===== src/rtl/pcm_sample_feed_pkg.sv =====
// Shared audio constants for the PCM sample feed: FSM states, sample widths,
// logarithmic gain table and frame-size encoding.
package pcm_sample_feed_pkg;

  localparam int unsigned SampleW = 24;
  localparam int unsigned PcmW    = 16;
  localparam int unsigned GainW   = 8;
  localparam int unsigned NeedW   = 3;

  typedef enum logic [1:0] {
    StIdle,
    StFetch,
    StScale
  } state_e;

  // Roughly 3 dB per volume step; 128 is unity gain.
  function automatic logic [GainW-1:0] gain_lut(input logic [3:0] volume);
    logic [GainW-1:0] g;
    unique case (volume)
      4'd0:    g = 8'd0;
      4'd1:    g = 8'd1;
      4'd2:    g = 8'd1;
      4'd3:    g = 8'd2;
      4'd4:    g = 8'd3;
      4'd5:    g = 8'd4;
      4'd6:    g = 8'd6;
      4'd7:    g = 8'd8;
      4'd8:    g = 8'd11;
      4'd9:    g = 8'd16;
      4'd10:   g = 8'd23;
      4'd11:   g = 8'd32;
      4'd12:   g = 8'd45;
      4'd13:   g = 8'd64;
      4'd14:   g = 8'd91;
      default: g = 8'd128;
    endcase
    return g;
  endfunction

  // Bytes per frame: (16-bit ? 2 : 1) x (stereo ? 2 : 1).
  function automatic logic [NeedW-1:0] frame_need(input logic stereo, input logic wide);
    logic [NeedW-1:0] n;
    unique case ({wide, stereo})
      2'b00:   n = 3'd1;
      2'b01:   n = 3'd2;
      2'b10:   n = 3'd2;
      default: n = 3'd4;
    endcase
    return n;
  endfunction

endpackage


===== src/rtl/pcm_volume.sv =====
// Combinational volume stage: log gain lookup and signed 16x8 multiply,
// producing a 24-bit word scaled so that unity gain maps full scale to full scale.
module pcm_volume
  import pcm_sample_feed_pkg::*;
(
  input  logic [3:0]         volume,
  input  logic [PcmW-1:0]    sample,
  output logic [SampleW-1:0] scaled
);

  logic signed [SampleW-1:0] s_ext;
  logic signed [SampleW-1:0] g_ext;
  logic signed [SampleW-1:0] prod;

  // |s16 x g| <= 2^22, so a 24-bit product never overflows; the final <<1 may wrap.
  always_comb begin
    s_ext  = {{(SampleW - PcmW){sample[PcmW-1]}}, sample};
    g_ext  = {{(SampleW - GainW){1'b0}}, gain_lut(volume)};
    prod   = s_ext * g_ext;
    scaled = prod << 1;
  end

endmodule


===== src/rtl/pcm_sample_feed.sv =====
// Fetches PCM frames from the audio FIFO at a rate set by a phase accumulator,
// applies volume and holds 24-bit left/right words for the DAC.
module pcm_sample_feed
  import pcm_sample_feed_pkg::*;
#(
  parameter int unsigned FIFO_LVL_W = 13
) (
  input  logic                  clk,
  input  logic                  rst,
  input  logic                  next_sample,
  input  logic [7:0]            fifo_rddata,
  input  logic [FIFO_LVL_W-1:0] fifo_level,
  output logic                  fifo_rd,
  input  logic                  mode_stereo,
  input  logic                  mode_16bit,
  input  logic [7:0]            rate,
  input  logic [3:0]            volume,
  output logic [SampleW-1:0]    left_data,
  output logic [SampleW-1:0]    right_data,
  output logic                  underrun
);

  state_e               state_q, state_d;
  logic [6:0]           acc_q, acc_d;
  logic [1:0]           cnt_q, cnt_d;
  logic [NeedW-1:0]     need_q, need_d;
  logic                 stereo_q, stereo_d;
  logic                 wide_q, wide_d;
  logic [3:0][7:0]      slot_q, slot_d;
  logic [SampleW-1:0]   left_q, left_d;
  logic [SampleW-1:0]   right_q, right_d;
  logic                 underrun_q, underrun_d;

  logic [7:0]           step;
  logic [7:0]           sum;
  logic                 due;
  logic [NeedW-1:0]     need_now;
  logic                 level_ok;
  logic [PcmW-1:0]      left16, right16, right_raw;
  logic [SampleW-1:0]   vol_left, vol_right;

  // Rates of 128 and above saturate to one fetch per request.
  assign step     = rate[7] ? 8'd128 : rate;
  assign sum      = {1'b0, acc_q} + step;
  assign due      = next_sample & sum[7];
  assign need_now = frame_need(mode_stereo, mode_16bit);
  assign level_ok = fifo_level >= FIFO_LVL_W'(need_now);

  // Slots hold bytes in arrival order; 8-bit samples occupy the high byte.
  assign left16    = wide_q ? {slot_q[1], slot_q[0]} : {slot_q[0], 8'h00};
  assign right_raw = wide_q ? {slot_q[3], slot_q[2]} : {slot_q[1], 8'h00};
  assign right16   = stereo_q ? right_raw : left16;

  pcm_volume u_vol_left (
    .volume (volume),
    .sample (left16),
    .scaled (vol_left)
  );

  pcm_volume u_vol_right (
    .volume (volume),
    .sample (right16),
    .scaled (vol_right)
  );

  always_comb begin
    state_d    = state_q;
    acc_d      = acc_q;
    cnt_d      = cnt_q;
    need_d     = need_q;
    stereo_d   = stereo_q;
    wide_d     = wide_q;
    slot_d     = slot_q;
    left_d     = left_q;
    right_d    = right_q;
    underrun_d = 1'b0;
    fifo_rd    = 1'b0;

    if (next_sample) begin
      acc_d = sum[6:0];
    end

    unique case (state_q)
      StIdle: begin
        // Fetch is all-or-nothing: never pop a partial frame.
        if (due) begin
          if (level_ok) begin
            state_d  = StFetch;
            cnt_d    = 2'd0;
            need_d   = need_now;
            stereo_d = mode_stereo;
            wide_d   = mode_16bit;
          end else begin
            underrun_d = 1'b1;
          end
        end
      end
      StFetch: begin
        fifo_rd       = 1'b1;
        slot_d[cnt_q] = fifo_rddata;
        if ({1'b0, cnt_q} == need_q - 3'd1) begin
          state_d = StScale;
        end else begin
          cnt_d = cnt_q + 2'd1;
        end
      end
      StScale: begin
        left_d  = vol_left;
        right_d = vol_right;
        state_d = StIdle;
      end
      default: state_d = StIdle;
    endcase
  end

  always_ff @(posedge clk) begin
    if (rst) begin
      state_q    <= StIdle;
      acc_q      <= '0;
      cnt_q      <= '0;
      need_q     <= '0;
      stereo_q   <= 1'b0;
      wide_q     <= 1'b0;
      slot_q     <= '0;
      left_q     <= '0;
      right_q    <= '0;
      underrun_q <= 1'b0;
    end else begin
      state_q    <= state_d;
      acc_q      <= acc_d;
      cnt_q      <= cnt_d;
      need_q     <= need_d;
      stereo_q   <= stereo_d;
      wide_q     <= wide_d;
      slot_q     <= slot_d;
      left_q     <= left_d;
      right_q    <= right_d;
      underrun_q <= underrun_d;
    end
  end

  assign left_data  = left_q;
  assign right_data = right_q;
  assign underrun   = underrun_q;

endmodule


===== config.mk =====
export PLATFORM = asap7
export DESIGN_NAME = pcm_sample_feed
export DESIGN_NICKNAME = d
export VERILOG_FILES = /design/src/rtl/pcm_sample_feed_pkg.sv /design/src/rtl/pcm_volume.sv /design/src/rtl/pcm_sample_feed.sv
export SDC_FILE = /design/constraint.sdc
export NUM_CORES = 1
export LEC_CHECK = 0
export BUFFER_PORTS_ARGS = -buffer_cell BUFx2_ASAP7_75t_R
export CAP_MARGIN = 20
export CORE_ASPECT_RATIO = 1.4
export CORE_MARGIN = 1.5
export CORE_UTILIZATION = 48
export CORNER = TC
export CTS_BUF_LIST = BUFx16f_ASAP7_75t_R
export DETAILED_ROUTE_END_ITERATION = 10
export MAX_ROUTING_LAYER = M5
export PLACE_DENSITY = 0.7
export SYNTH_ARGS = -nofsm -noshare
export SYNTH_HDL_FRONTEND = slang
export SYNTH_SLANG_ARGS = --single-unit
export TNS_END_PERCENT = 10

===== constraint.sdc =====
# times in ps, capacitances in fF
create_clock -name clk -period 830 [get_ports clk]
set_input_delay 41.5 -clock clk [delete_from_list [all_inputs] [get_ports clk]]
set_output_delay 41.5 -clock clk [all_outputs]
set_load 2 [all_outputs]

==> results of run 1 <==
[final cells by class]
type                    instances  area, um^2
repair buffers                147        12.0
multi-input cells            1118         136
fillers                      2034         177
inverters                     247        10.9
well taps                     168        4.90
clock buffers                  10        3.21
flip-flops and latches         95        27.7
clock inverters                 5       0.394
tie cells                       2      0.0875
[cell usage in the layout, fill, tap and decap left out, types with 52 or more instances in the layout]
| master | instances |
|---|---|
| INVx1_ASAP7_75t_R | 245 |
| AND2x2_ASAP7_75t_R | 196 |
| FAx1_ASAP7_75t_R | 117 |
| NAND2x1_ASAP7_75t_R | 101 |
| DFFHQNx1_ASAP7_75t_R | 95 |
| XOR2x2_ASAP7_75t_R | 88 |
| BUFx2_ASAP7_75t_R | 85 |
| OA211x2_ASAP7_75t_R | 83 |
| AO21x1_ASAP7_75t_R | 77 |
| XNOR2x2_ASAP7_75t_R | 63 |
| BUFx3_ASAP7_75t_R | 56 |
| AO22x1_ASAP7_75t_R | 52 |
[worst register-to-register path, stage delays in order, from the launching register on]
cell,delay (ps)
DFFHQNx1_ASAP7_75t_R,65
BUFx6f_ASAP7_75t_R,30
XNOR2x2_ASAP7_75t_R,50
OA22x2_ASAP7_75t_R,32
OAI21x1_ASAP7_75t_R,18
AND2x2_ASAP7_75t_R,34
FAx1_ASAP7_75t_R,43
INVx1_ASAP7_75t_R,21
FAx1_ASAP7_75t_R,53
INVx1_ASAP7_75t_R,22
FAx1_ASAP7_75t_R,42
INVx1_ASAP7_75t_R,19
FAx1_ASAP7_75t_R,76
OR2x2_ASAP7_75t_R,38
MAJx2_ASAP7_75t_R,34
MAJx2_ASAP7_75t_R,31
MAJx2_ASAP7_75t_R,31
MAJx2_ASAP7_75t_R,30
MAJx2_ASAP7_75t_R,29
MAJx2_ASAP7_75t_R,29
MAJx2_ASAP7_75t_R,28
AND5x1_ASAP7_75t_R,24
AOI211x1_ASAP7_75t_R,14
[stage by stage]
step / instance area [um^2] / TNS (ps) / util / hold WS (ps) / setup slack [ps]
after CTS: 194 / 0 / 0.522 / 25.1 / 11.7
after detailed placement: 191 / -45.1 / 0.512 / 59.1 / -14.6
final: 196 / 0 / 0.525 / 28.5 / 19.8
after floorplan: 182 / 0 / - / 56.7 / 3.54
after global placement: 191 / -6.06 / 0.512 / 59.9 / -4.01
after global routing: 196 / 0 / 0.525 / 26.0 / 0.665
[power by group through the flow]
stage | Clock, mW | Sequential [mW] | Combinational (mW)
after floorplan | 0 | 0.150 | 0.196
after global placement | 0 | 0.152 | 0.220
after detailed placement | 0 | 0.152 | 0.221
after CTS | 0.143 | 0.148 | 0.222
after global routing | 0.148 | 0.148 | 0.234
final | 0.141 | 0.148 | 0.224
[worst max path at each step]
stage | cells after the start | slack (ps) | to | startpoint
after global routing | 24 | 0.7 | left_data[22] | volume[2]
final | 24 | 20 | left_data[22] | volume[2]
after detailed placement | 20 | -15 | right_data[16] | volume[2]
after CTS | 22 | 12 | right_data[22] | wide_q
after global placement | 24 | -4 | left_data[22] | volume[2]
after floorplan | 27 | 4 | right_data[21] | volume[3]
[sequential cells by signal (all words and copies together) (netlist names)]
register    count
acc_q           7
cnt_q           2
left_data      23
need_q          3
right_data     23
slot_q         32
state_q         2
stereo_q        1
underrun        1
wide_q          1
[cells by family after synthesis]
family	Yosys count
xor+xnor	153
fa+ha+maj	167
simple gates	450
buf+inv	329
other cells	1
compound gates	348
flops	95
[what timing repair did]
item | 4_1_cts | 5_1_grt
setup endpoints to repair | 0 | 6
gates resized for setup | 0 | 3
setup buffers | 0 | 14
[per-layer routing]
layer	part of all wire	global-route usage	wire [um]	vias up
M4	0.069	0.0172	258	41
M2	0.38	0.202	1410	7156
M3	0.54	0.197	2000	539
M7	0	-	0	-
M6	0	-	0	0
M1	-	-	-	4944
M5	0.017	0.0174	62	0
==> parameters.txt, run 1 <==
Parameter                              Value

Status
  Status ... complete, no violations

Placement
  Placed cells ... 1763
  Routability congestion estimate ... 0.660
  Count of input and output buffers ... 85
  Placed wire-length estimate ... 3100 um

Worst setup path
  Maximum fanout along the worst path ... 33
  Slowest cell delay on critical path ... 94 ps
  Register-to-register setup slack ... 22 ps
  Worst path slowest cell ... FAx1_ASAP7_75t_R
  Arrival time worst endpoint ... 845 ps
  Cell chain of the critical path ... BUFx2, INVx1, OA211x2, OR3x1, BUFx6f, AND2x2, XNOR2x2, XNOR2x2, FAx1, INVx1, FAx1, INVx1, FAx1, XOR2x2, AND2x2, INVx1, OA21x2, MAJx2, MAJx2, MAJx2, MAJx2, AND4x1, AO221x1, INVx1
  Nature of the critical path endpoint ... flip-flop
  R2R Path Start ... wide_q
  Cell family with the largest share of critical-path delay ... adder cells
  WP buf/inv ... 7
  R2R cell count ... 22
  Reg-to-reg critical path endpoint ... right_data[22]
  Crit Path Class ... in -> reg
  Startpoint class of the critical path ... primary input
  Critical Path RT ... 865 ps
  Most common cell on crit path ... INVx1_ASAP7_75t_R

Finish
  Fraction of final layout cells sized beyond drive strength 1 ... 0.461
  Final net count ... 1775
  Synthesis-to-finish area growth ... 7.76%
  Number of standard cells in the layout, taps in and fillers out ... 1792
  Number of antenna repair diodes ... 0

Flow run
  # Max-Cap Violations ... 0

Routing
  Pre-Repair DR Iteration Count ... 4
  Post-detailed-route count of antenna-violating nets ... 0
  Final wirelength ... 3730 um
  Average detailed-routed wire length per instance ... 2.08 um
  Number of DRC violations after detailed-routing iteration 0 ... 314
  Remaining routing DRC violations ... 0
  Mean number of vias per cell ... 7.08
  Via Count ... 12680

Clocking
  CTS hold repair buffers ... 0
  Library cell used as clock root buffer ... BUFx16f_ASAP7_75t_R
  Number of buffers added by the clock tree synthesis step ... 9
  CTS tree ... built
  Clock latency on the worst-skew pair ... 50 ps
  Number of clock sinks seen by CTS ... 95
  Maximum clock path buffer count ... 2
  CTS H-tree lvls ... 3
  Clk pin slew, worst setup/hold paths ... 14 ps

STA
  Worst Max-Slew Pin Slew ... 250 ps
  Final critical delay including setup and external delays ... 810 ps
  Worst relative slew slack ... 0.219
  Final hold violation count ... 0
  Worst setup skew after layout ... 3.65 ps
  Final clock period utilization by the worst path ... 0.976
  Max-slew violations ... 0
  Maximum clock frequency ... 1230 MHz
  Unrepaired setup endpoints after global routing ... no
  Setup Viol. Count Final ... 0

Power and ir drop
  Proportion of total power due to net switching ... 0.361
  Leakage power figure ... 202 nW
  Net switching component of the power ... 185 uW
  Clk network pwr share ... 0.275
  Part of the total power dissipated in combinational logic ... 0.436
  Overall power ... 514 uW
  Internal Dissipation ... 328 uW
  Part of the total power dissipated in sequential elements ... 0.289
  Power density relative to cell area ... 2630 nW/um^2
  Highest ir drop seen on vdd ... 0.00212 V

Hold path
  Hold path startpoint ... fifo_rddata[7]
  Worst hold path type ... in -> reg
  Capture endpoint of the worst hold path ... slot_q[15]
  Hold Path Depth ... 2

Synth
  Proportion of synthesized chip area in sequential cells ... 0.153
  Post-synth top area share ... 0.153
  Combinational family with the most area after synthesis ... compound AO/OA/AOI/OAI gates
  Post-synthesis sequential element count ... 95
  Most numerous cell types in the synthesized netlist ... INVx1_ASAP7_75t_R (245), AND2x2_ASAP7_75t_R (196), FAx1_ASAP7_75t_R (117)
  Synthesis warning total ... 1
  Post-Synthesis Cells ... 1543
  Average cell area after synthesis ... 0.118 um^2
  Total standard cell area after synthesis ... 181 um^2
  Fraction of the mapped netlist area in adder cells ... 0.168
  Post-synth top area cell ... DFFHQNx1_ASAP7_75t_R
  Cell types occupying the most area after synthesis ... DFFHQNx1_ASAP7_75t_R (15%), FAx1_ASAP7_75t_R (13%), AND2x2_ASAP7_75t_R (9.4%)
  Post-synth cell types ... 46
  Area fraction in compound gates after synthesis ... 0.228
  Post-synthesis share of cell area spent on and, or, nand and nor gates ... 0.221
  Fraction of registers with async set or reset after synthesis ... 0
  Top flip-flop cell by instance count after synthesis ... DFFHQNx1_ASAP7_75t_R
  Xor/xnor share of the synthesized area ... 0.135
  Cell with the most instances after synthesis ... INVx1_ASAP7_75t_R

Floorplan
  Core Footprint ... 372 um^2
  Chip Height ... 26.0 um
  Site Rows ... 84
  Initial core utilization ... 0.487
  I/O pin count ... 88
  X dimension of the die ... 19.4 um
  Total Die Area ... 505 um^2

GRT
  Pin count of the biggest net entering global routing ... 84
  Via count of the first global-routing pass ... 12034
  Wire length of the first global-routing pass ... 6030 um
  Grt ovf ... 0
  Gr usage total ... 0.117
Note: power is estimated with default switching activity, not from simulation.
==> run 2, diff against run 1 <==
--- a/config.mk
+++ b/config.mk
@@ -14,7 +14,7 @@
 export CTS_BUF_LIST = BUFx16f_ASAP7_75t_R
 export DETAILED_ROUTE_END_ITERATION = 10
 export MAX_ROUTING_LAYER = M5
-export PLACE_DENSITY = 0.7
+export PLACE_DENSITY = 0.67
 export SYNTH_ARGS = -nofsm -noshare
 export SYNTH_HDL_FRONTEND = slang
 export SYNTH_SLANG_ARGS = --single-unit
==> constraint.sdc (replaced) <==
# times in ps, capacitances in fF
create_clock -name clk -period 770 [get_ports clk]
set_input_delay 38.5 -clock clk [delete_from_list [all_inputs] [get_ports clk]]
set_output_delay 38.5 -clock clk [all_outputs]
set_load 2 [all_outputs]
==> parameters.txt, run 2 (same netlist as run 1, synthesis figures left out) <==
Parameter                              Value

Status
  Status ... complete, no violations

GRT
  Gr usage total ... 0.119
  Grt ovf ... 0
  Via count of the first global-routing pass ... 12458
  Pin count of the biggest net entering global routing ... 84
  Wire length of the first global-routing pass ... 6150 um

Finish
  Utilization after layout ... 0.555
  Highest-count cells in the layout ignoring fill and taps ... INVx1_ASAP7_75t_R (242), AND2x2_ASAP7_75t_R (193), BUFx3_ASAP7_75t_R (173), FAx1_ASAP7_75t_R (117), NAND2x1_ASAP7_75t_R (100)
  Fraction of final layout cells sized beyond drive strength 1 ... 0.502
  Final net count ... 1896
  Most frequent standard cell in the layout excluding fill and tap cells ... INVx1_ASAP7_75t_R
  Number of antenna repair diodes ... 0
  Synthesis-to-finish area growth ... 14.0%
  Register with the most flip-flops ... slot_q
  Max FFs per register ... 32
  Filler cell count in the final layout ... 2044

STA
  Unrepaired setup endpoints after global routing ... yes
  Worst setup skew after layout ... 5.05 ps
  Final clock period utilization by the worst path ... 0.997
  Max-slew violations ... 0
  Worst Max-Slew Pin Slew ... 266 ps
  Final hold violation count ... 0
  Setup slack after layout ... 2.59 ps
  Setup Viol. Count Final ... 0
  Final TNS setup ... 0 ps
  Maximum clock frequency ... 1300 MHz
  Worst relative slew slack ... 0.167
  Final critical delay including setup and external delays ... 767 ps

Routing
  Average detailed-routed wire length per instance ... 1.99 um
  Pre-Repair DR Iteration Count ... 6
  Final wirelength ... 3800 um
  Number of DRC violations after detailed-routing iteration 0 ... 290
  Mean number of vias per cell ... 6.88
  Via Count ... 13160
  Remaining routing DRC violations ... 0
  Post-detailed-route count of antenna-violating nets ... 0

Floorplan
  X dimension of the die ... 19.4 um
  Site Rows ... 84
  Total Die Area ... 505 um^2
  I/O pin count ... 88
  Initial core utilization ... 0.487
  Chip Height ... 26.0 um
  Core Footprint ... 372 um^2

Placement
  Count of input and output buffers ... 85
  Setup Slack @ Placement ... -26.5 ps
  Routability congestion estimate ... 0.659
  Placed wire-length estimate ... 3250 um

Power and ir drop
  Clk network pwr share ... 0.254
  Power density relative to cell area ... 2810 nW/um^2
  Overall power ... 582 uW
  Highest ir drop seen on vdd ... 0.00228 V
  Internal Dissipation ... 373 uW
  Part of the total power dissipated in combinational logic ... 0.471
  Net switching component of the power ... 209 uW
  Proportion of total power due to net switching ... 0.359
  Part of the total power dissipated in sequential elements ... 0.275
  Leakage power figure ... 223 nW

Clocking
  Number of clock sinks seen by CTS ... 95
  CTS H-tree lvls ... 3
  Clock latency on the worst-skew pair ... 51 ps
  Number of buffers added by the clock tree synthesis step ... 9
  Clk pin slew, worst setup/hold paths ... 16 ps
  CTS hold repair buffers ... 0
  CTS tree ... built
  Maximum clock path buffer count ... 2
  Library cell used as clock root buffer ... BUFx16f_ASAP7_75t_R

Worst setup path
  Nature of the critical path endpoint ... flip-flop
  Critical path launch point ... wide_q
  Cell family with the largest share of critical-path delay ... adder cells
  Slowest cell delay on critical path ... 78 ps
  Critical Path RT ... 806 ps
  WP buf/inv ... 5
  Startpoint class of the critical path ... flip-flop
  Maximum fanout along the worst path ... 14
  Worst path slowest cell ... FAx1_ASAP7_75t_R
  Arrival time worst endpoint ... 803 ps
  R2R Path Start ... wide_q
  Cell chain of the critical path ... BUFx4f, AND2x2, AOI21x1, NAND2x1, FAx1, FAx1, INVx1, FAx1, INVx1, FAx1, XOR2x2, AND2x2, INVx1, OA21x2, MAJx2, MAJx2, MAJx2, MAJx2, AND4x1, AO221x1, INVx1
  Crit Path Class ... reg -> reg

Hold path
  Hold path startpoint ... fifo_rddata[5]
  Worst hold path type ... in -> reg

Flow run
  # Max-Cap Violations ... 0
-- run 2: changes by cell type in the layout (fill, tap and decap cells not counted), moves of 3 or more --
| cell | delta |
|---|---|
| INVx2_ASAP7_75t_R | +3 |
| BUFx6f_ASAP7_75t_R | +3 |
| AND2x2_ASAP7_75t_R | -3 |
| INVx1_ASAP7_75t_R | -3 |
| AND2x4_ASAP7_75t_R | +3 |
| BUFx3_ASAP7_75t_R | +117 |
-- run 2: worst paths after layout --
check                                       to  slack, ps  cells after the start
worst min register to register  right_data[22]         61                      1
worst max register to register   left_data[22]          3                     21
worst max-delay path             left_data[22]          3                     21
worst min-delay path                slot_q[21]         24                      2
-- run 2: power by group through the flow --
stage / Sequential [mW] / Combinational [mW] / Clock (mW)
final: 0.160 / 0.274 / 0.148
after global routing: 0.160 / 0.286 / 0.153
after CTS: 0.160 / 0.274 / 0.149
after detailed placement: 0.164 / 0.273 / 0
after global placement: 0.164 / 0.271 / 0
after floorplan: 0.162 / 0.213 / 0
-- run 2: stage by stage --
| step | hold WS, ps | area (um^2) | std cells |
|---|---|---|---|
| 6_report | 24.3 | 207 | 1914 |
| 5_1_grt | 23.9 | 207 | 1914 |
| 4_1_cts | 22.5 | 206 | 1912 |
| 3_5_place_dp | 60.6 | 203 | 1894 |
| 3_3_place_gp | 59.6 | 203 | 1894 |
| 2_1_floorplan | 56.7 | 182 | 1544 |
-- run 2: layout make-up --
class	instances	area (um^2)	area share
tie cells	2	0.0875	0.000423
clock inverters	7	0.787	0.00381
repair buffers	268	22.8	0.110
flip-flops and latches	95	27.7	0.134
well taps	168	4.90	0.0237
multi-input cells	1118	137	0.661
inverters	247	11.0	0.0532
clock buffers	9	2.89	0.0140
-- run 2: per-layer routing --
metal  GRT usage  routed length, um  vias up  part of all wire
M7             -                  0        -                 0
M6             -                  0        0                 0
M5        0.0183                 71        0             0.019
M4        0.0180                250       52             0.066
M3         0.204               2050      515              0.54
M2         0.198               1430     7410              0.38
M1             -                  -     5183                 -
-- run 2: worst reg2reg max path: stages (launching register included) --
cell	delay, ps
DFFHQNx2_ASAP7_75t_R	76
BUFx4f_ASAP7_75t_R	39
AND2x2_ASAP7_75t_R	27
AOI21x1_ASAP7_75t_R	33
NAND2x1_ASAP7_75t_R	23
FAx1_ASAP7_75t_R	72
FAx1_ASAP7_75t_R	55
INVx1_ASAP7_75t_R	21
FAx1_ASAP7_75t_R	39
INVx1_ASAP7_75t_R	17
FAx1_ASAP7_75t_R	79
XOR2x2_ASAP7_75t_R	48
AND2x2_ASAP7_75t_R	22
INVx1_ASAP7_75t_R	8
OA21x2_ASAP7_75t_R	26
MAJx2_ASAP7_75t_R	29
MAJx2_ASAP7_75t_R	29
MAJx2_ASAP7_75t_R	29
MAJx2_ASAP7_75t_R	28
AND4x1_ASAP7_75t_R	17
AO221x1_ASAP7_75t_R	28
INVx1_ASAP7_75t_R	9
-- run 2: timing repair --
action | in CTS | in global routing
pin swaps | 3 | 10
endpoints found under the setup margin | 4 | 14
setup buffers | 2 | 2
endpoints found under the hold margin | 0 | 0
gates resized for setup | 3 | 3
==> run 3, diff against run 2 <==
==> constraint.sdc (replaced) <==
# times in ps, capacitances in fF
create_clock -name clk -period 905 [get_ports clk]
set_input_delay 45.25 -clock clk [delete_from_list [all_inputs] [get_ports clk]]
set_output_delay 45.25 -clock clk [all_outputs]
set_load 2 [all_outputs]
==> parameters.txt, run 3 (same netlist as run 1, synthesis figures left out) <==
Parameter                              Value

Worst setup path
  Startpoint class of the critical path ... primary input
  Crit Path Class ... in -> reg
  Critical path launch point ... volume[3]
  R2R Path Start ... slot_q[2]
  R2R cell count ... 24
  Arrival time worst endpoint ... 890 ps
  Worst setup path end ... right_data[16]
  Nature of the critical path endpoint ... flip-flop
  Maximum fanout along the worst path ... 14
  Register-to-register setup slack ... 58 ps
  Reg-to-reg critical path endpoint ... right_data[21]
  Critical Path RT ... 946 ps

Finish
  Highest-count cells in the layout ignoring fill and taps ... INVx1_ASAP7_75t_R (248), AND2x2_ASAP7_75t_R (196), FAx1_ASAP7_75t_R (117), NAND2x1_ASAP7_75t_R (101), DFFHQNx1_ASAP7_75t_R (95)
  Utilization after layout ... 0.514
  Multi-input logic area ... 136 um^2
  Synthesis-to-finish area growth ... 5.50%
  Number of antenna repair diodes ... 0
  Final net count ... 1735
  Max FFs per register ... 32
  Fraction of final layout cells sized beyond drive strength 1 ... 0.446
  Filler cell count in the final layout ... 2050
  Register with the most flip-flops ... slot_q
  Register cell area after layout ... 27.7 um^2
  Finished Cell Area ... 191 um^2
  Most frequent standard cell in the layout excluding fill and tap cells ... INVx1_ASAP7_75t_R

STA
  Worst hold-check slack ... 31.1 ps
  Worst setup skew after layout ... 4.75 ps
  Maximum clock frequency ... 1180 MHz
  Worst relative slew slack ... 0.169
  Final hold violation count ... 0
  Final TNS setup ... 0 ps
  Worst Max-Slew Pin Slew ... 266 ps
  Unrepaired setup endpoints after global routing ... no
  Setup Viol. Count Final ... 0
  Final critical delay including setup and external delays ... 850 ps
  Final clock period utilization by the worst path ... 0.939
  Max-slew violations ... 0

Clocking
  Clk pin slew, worst setup/hold paths ... 13 ps
  Number of buffers added by the clock tree synthesis step ... 9
  CTS H-tree lvls ... 3
  Maximum clock path buffer count ... 2
  Clock latency on the worst-skew pair ... 51 ps
  Library cell used as clock root buffer ... BUFx16f_ASAP7_75t_R
  CTS tree ... built
  CTS hold repair buffers ... 0
  Number of clock sinks seen by CTS ... 95
  Number of buffers inserted by post-CTS setup repair ... 0
  Post_cts resized ... 0

GRT
  Grt ovf ... 0
  Wire length of the first global-routing pass ... 6030 um
  Pin count of the biggest net entering global routing ... 84
  Gr usage total ... 0.117
  Via count of the first global-routing pass ... 11965

Routing
  Post-detailed-route count of antenna-violating nets ... 0
  M4 Routed Length ... 306 um
  Number of DRC violations after detailed-routing iteration 0 ... 326
  Pre-Repair DR Iteration Count ... 4
  Average detailed-routed wire length per instance ... 2.12 um
  M2 WL ... 1390 um
  Remaining routing DRC violations ... 0
  M3 layer wire length in the routed design ... 1960 um
  Final wirelength ... 3730 um
  Mean number of vias per cell ... 7.19
  Via Count ... 12601

Floorplan
  X dimension of the die ... 19.4 um
  Site Rows ... 84
  Total Die Area ... 505 um^2
  I/O pin count ... 88
  Chip Height ... 26.0 um
  Core Footprint ... 372 um^2
  Initial core utilization ... 0.487

Hold path
  Worst hold path type ... in -> reg

Power and ir drop
  Part of the total power dissipated in combinational logic ... 0.439
  Clk network pwr share ... 0.263
  Leakage power figure ... 195 nW
  Power density relative to cell area ... 2380 nW/um^2
  Internal Dissipation ... 288 uW
  Net switching component of the power ... 167 uW
  Proportion of total power due to net switching ... 0.367
  Highest ir drop seen on vdd ... 0.00156 V
  Part of the total power dissipated in sequential elements ... 0.298

Placement
  Placed wire-length estimate ... 3090 um
  Count of input and output buffers ... 85
  Routability congestion estimate ... 0.670
  Post-detailed-placement cell area ... 188 um^2

Flow run
  # Max-Cap Violations ... 0

Status
  Status ... complete, no violations
==> run 3: area by class of cell <==
cell class,count,area share
clock inverters,7,0.00213
inverters,247,0.0571
flip-flops and latches,95,0.145
repair buffers,107,0.0427
multi-input cells,1118,0.712
tie cells,2,0.000457
clock buffers,9,0.0151
well taps,168,0.0256
==> run 3: worst min path at each step <==
stage | endpoint | cells past startpoint | start | slack, ps
finish | slot_q[31] | 2 | fifo_rddata[7] | 31
CTS | slot_q[31] | 2 | fifo_rddata[7] | 27
global placement | right_data[22] | 1 | right_data[22] | 59
floorplan | right_data[22] | 1 | right_data[22] | 57
global route | slot_q[31] | 2 | fifo_rddata[7] | 28
detailed placement | right_data[22] | 1 | right_data[22] | 60
==> run 3: critical path: stages <==
cell,delay [ps]
BUFx2_ASAP7_75t_R,32
BUFx3_ASAP7_75t_R,37
OR4x2_ASAP7_75t_R,54
NAND2x1_ASAP7_75t_R,46
BUFx3_ASAP7_75t_R,43
AND2x2_ASAP7_75t_R,27
FAx1_ASAP7_75t_R,41
INVx1_ASAP7_75t_R,19
FAx1_ASAP7_75t_R,67
XOR2x2_ASAP7_75t_R,49
FAx1_ASAP7_75t_R,133
INVx1_ASAP7_75t_R,37
AND3x1_ASAP7_75t_R,32
AOI22x1_ASAP7_75t_R,12
AND3x1_ASAP7_75t_R,26
OA31x2_ASAP7_75t_R,30
MAJx2_ASAP7_75t_R,30
MAJx2_ASAP7_75t_R,37
OR5x1_ASAP7_75t_R,48
OA211x2_ASAP7_75t_R,38
==> run 3: stage by stage <==
step                      cells  power [mW]  setup WS, ps
after global placement     1737       0.337          25.0
after global routing       1753       0.471          20.7
final                      1753       0.455          55.2
after floorplan            1544       0.318          74.8
after detailed placement   1737       0.339          13.8
after CTS                  1753       0.457          61.2
==> run 3: routing by layer <==
| metal | vias to the layer above | part of all wire | track usage |
|---|---|---|---|
| M7 | - | 0 | - |
| M6 | 0 | 0 | - |
| M5 | 0 | 0.018 | 0.0191 |
| M4 | 33 | 0.082 | 0.0210 |
| M3 | 568 | 0.53 | 0.196 |
| M2 | 7138 | 0.37 | 0.200 |
| M1 | 4862 | - | - |
==> run 3: power groups by stage <==
| stage | clock, mW | combinational [mW] | sequential, mW |
|---|---|---|---|
| after global routing | 0.126 | 0.210 | 0.136 |
| after detailed placement | 0 | 0.200 | 0.139 |
| final | 0.120 | 0.200 | 0.136 |
| after floorplan | 0 | 0.180 | 0.138 |
| after global placement | 0 | 0.198 | 0.139 |
| after CTS | 0.121 | 0.200 | 0.136 |
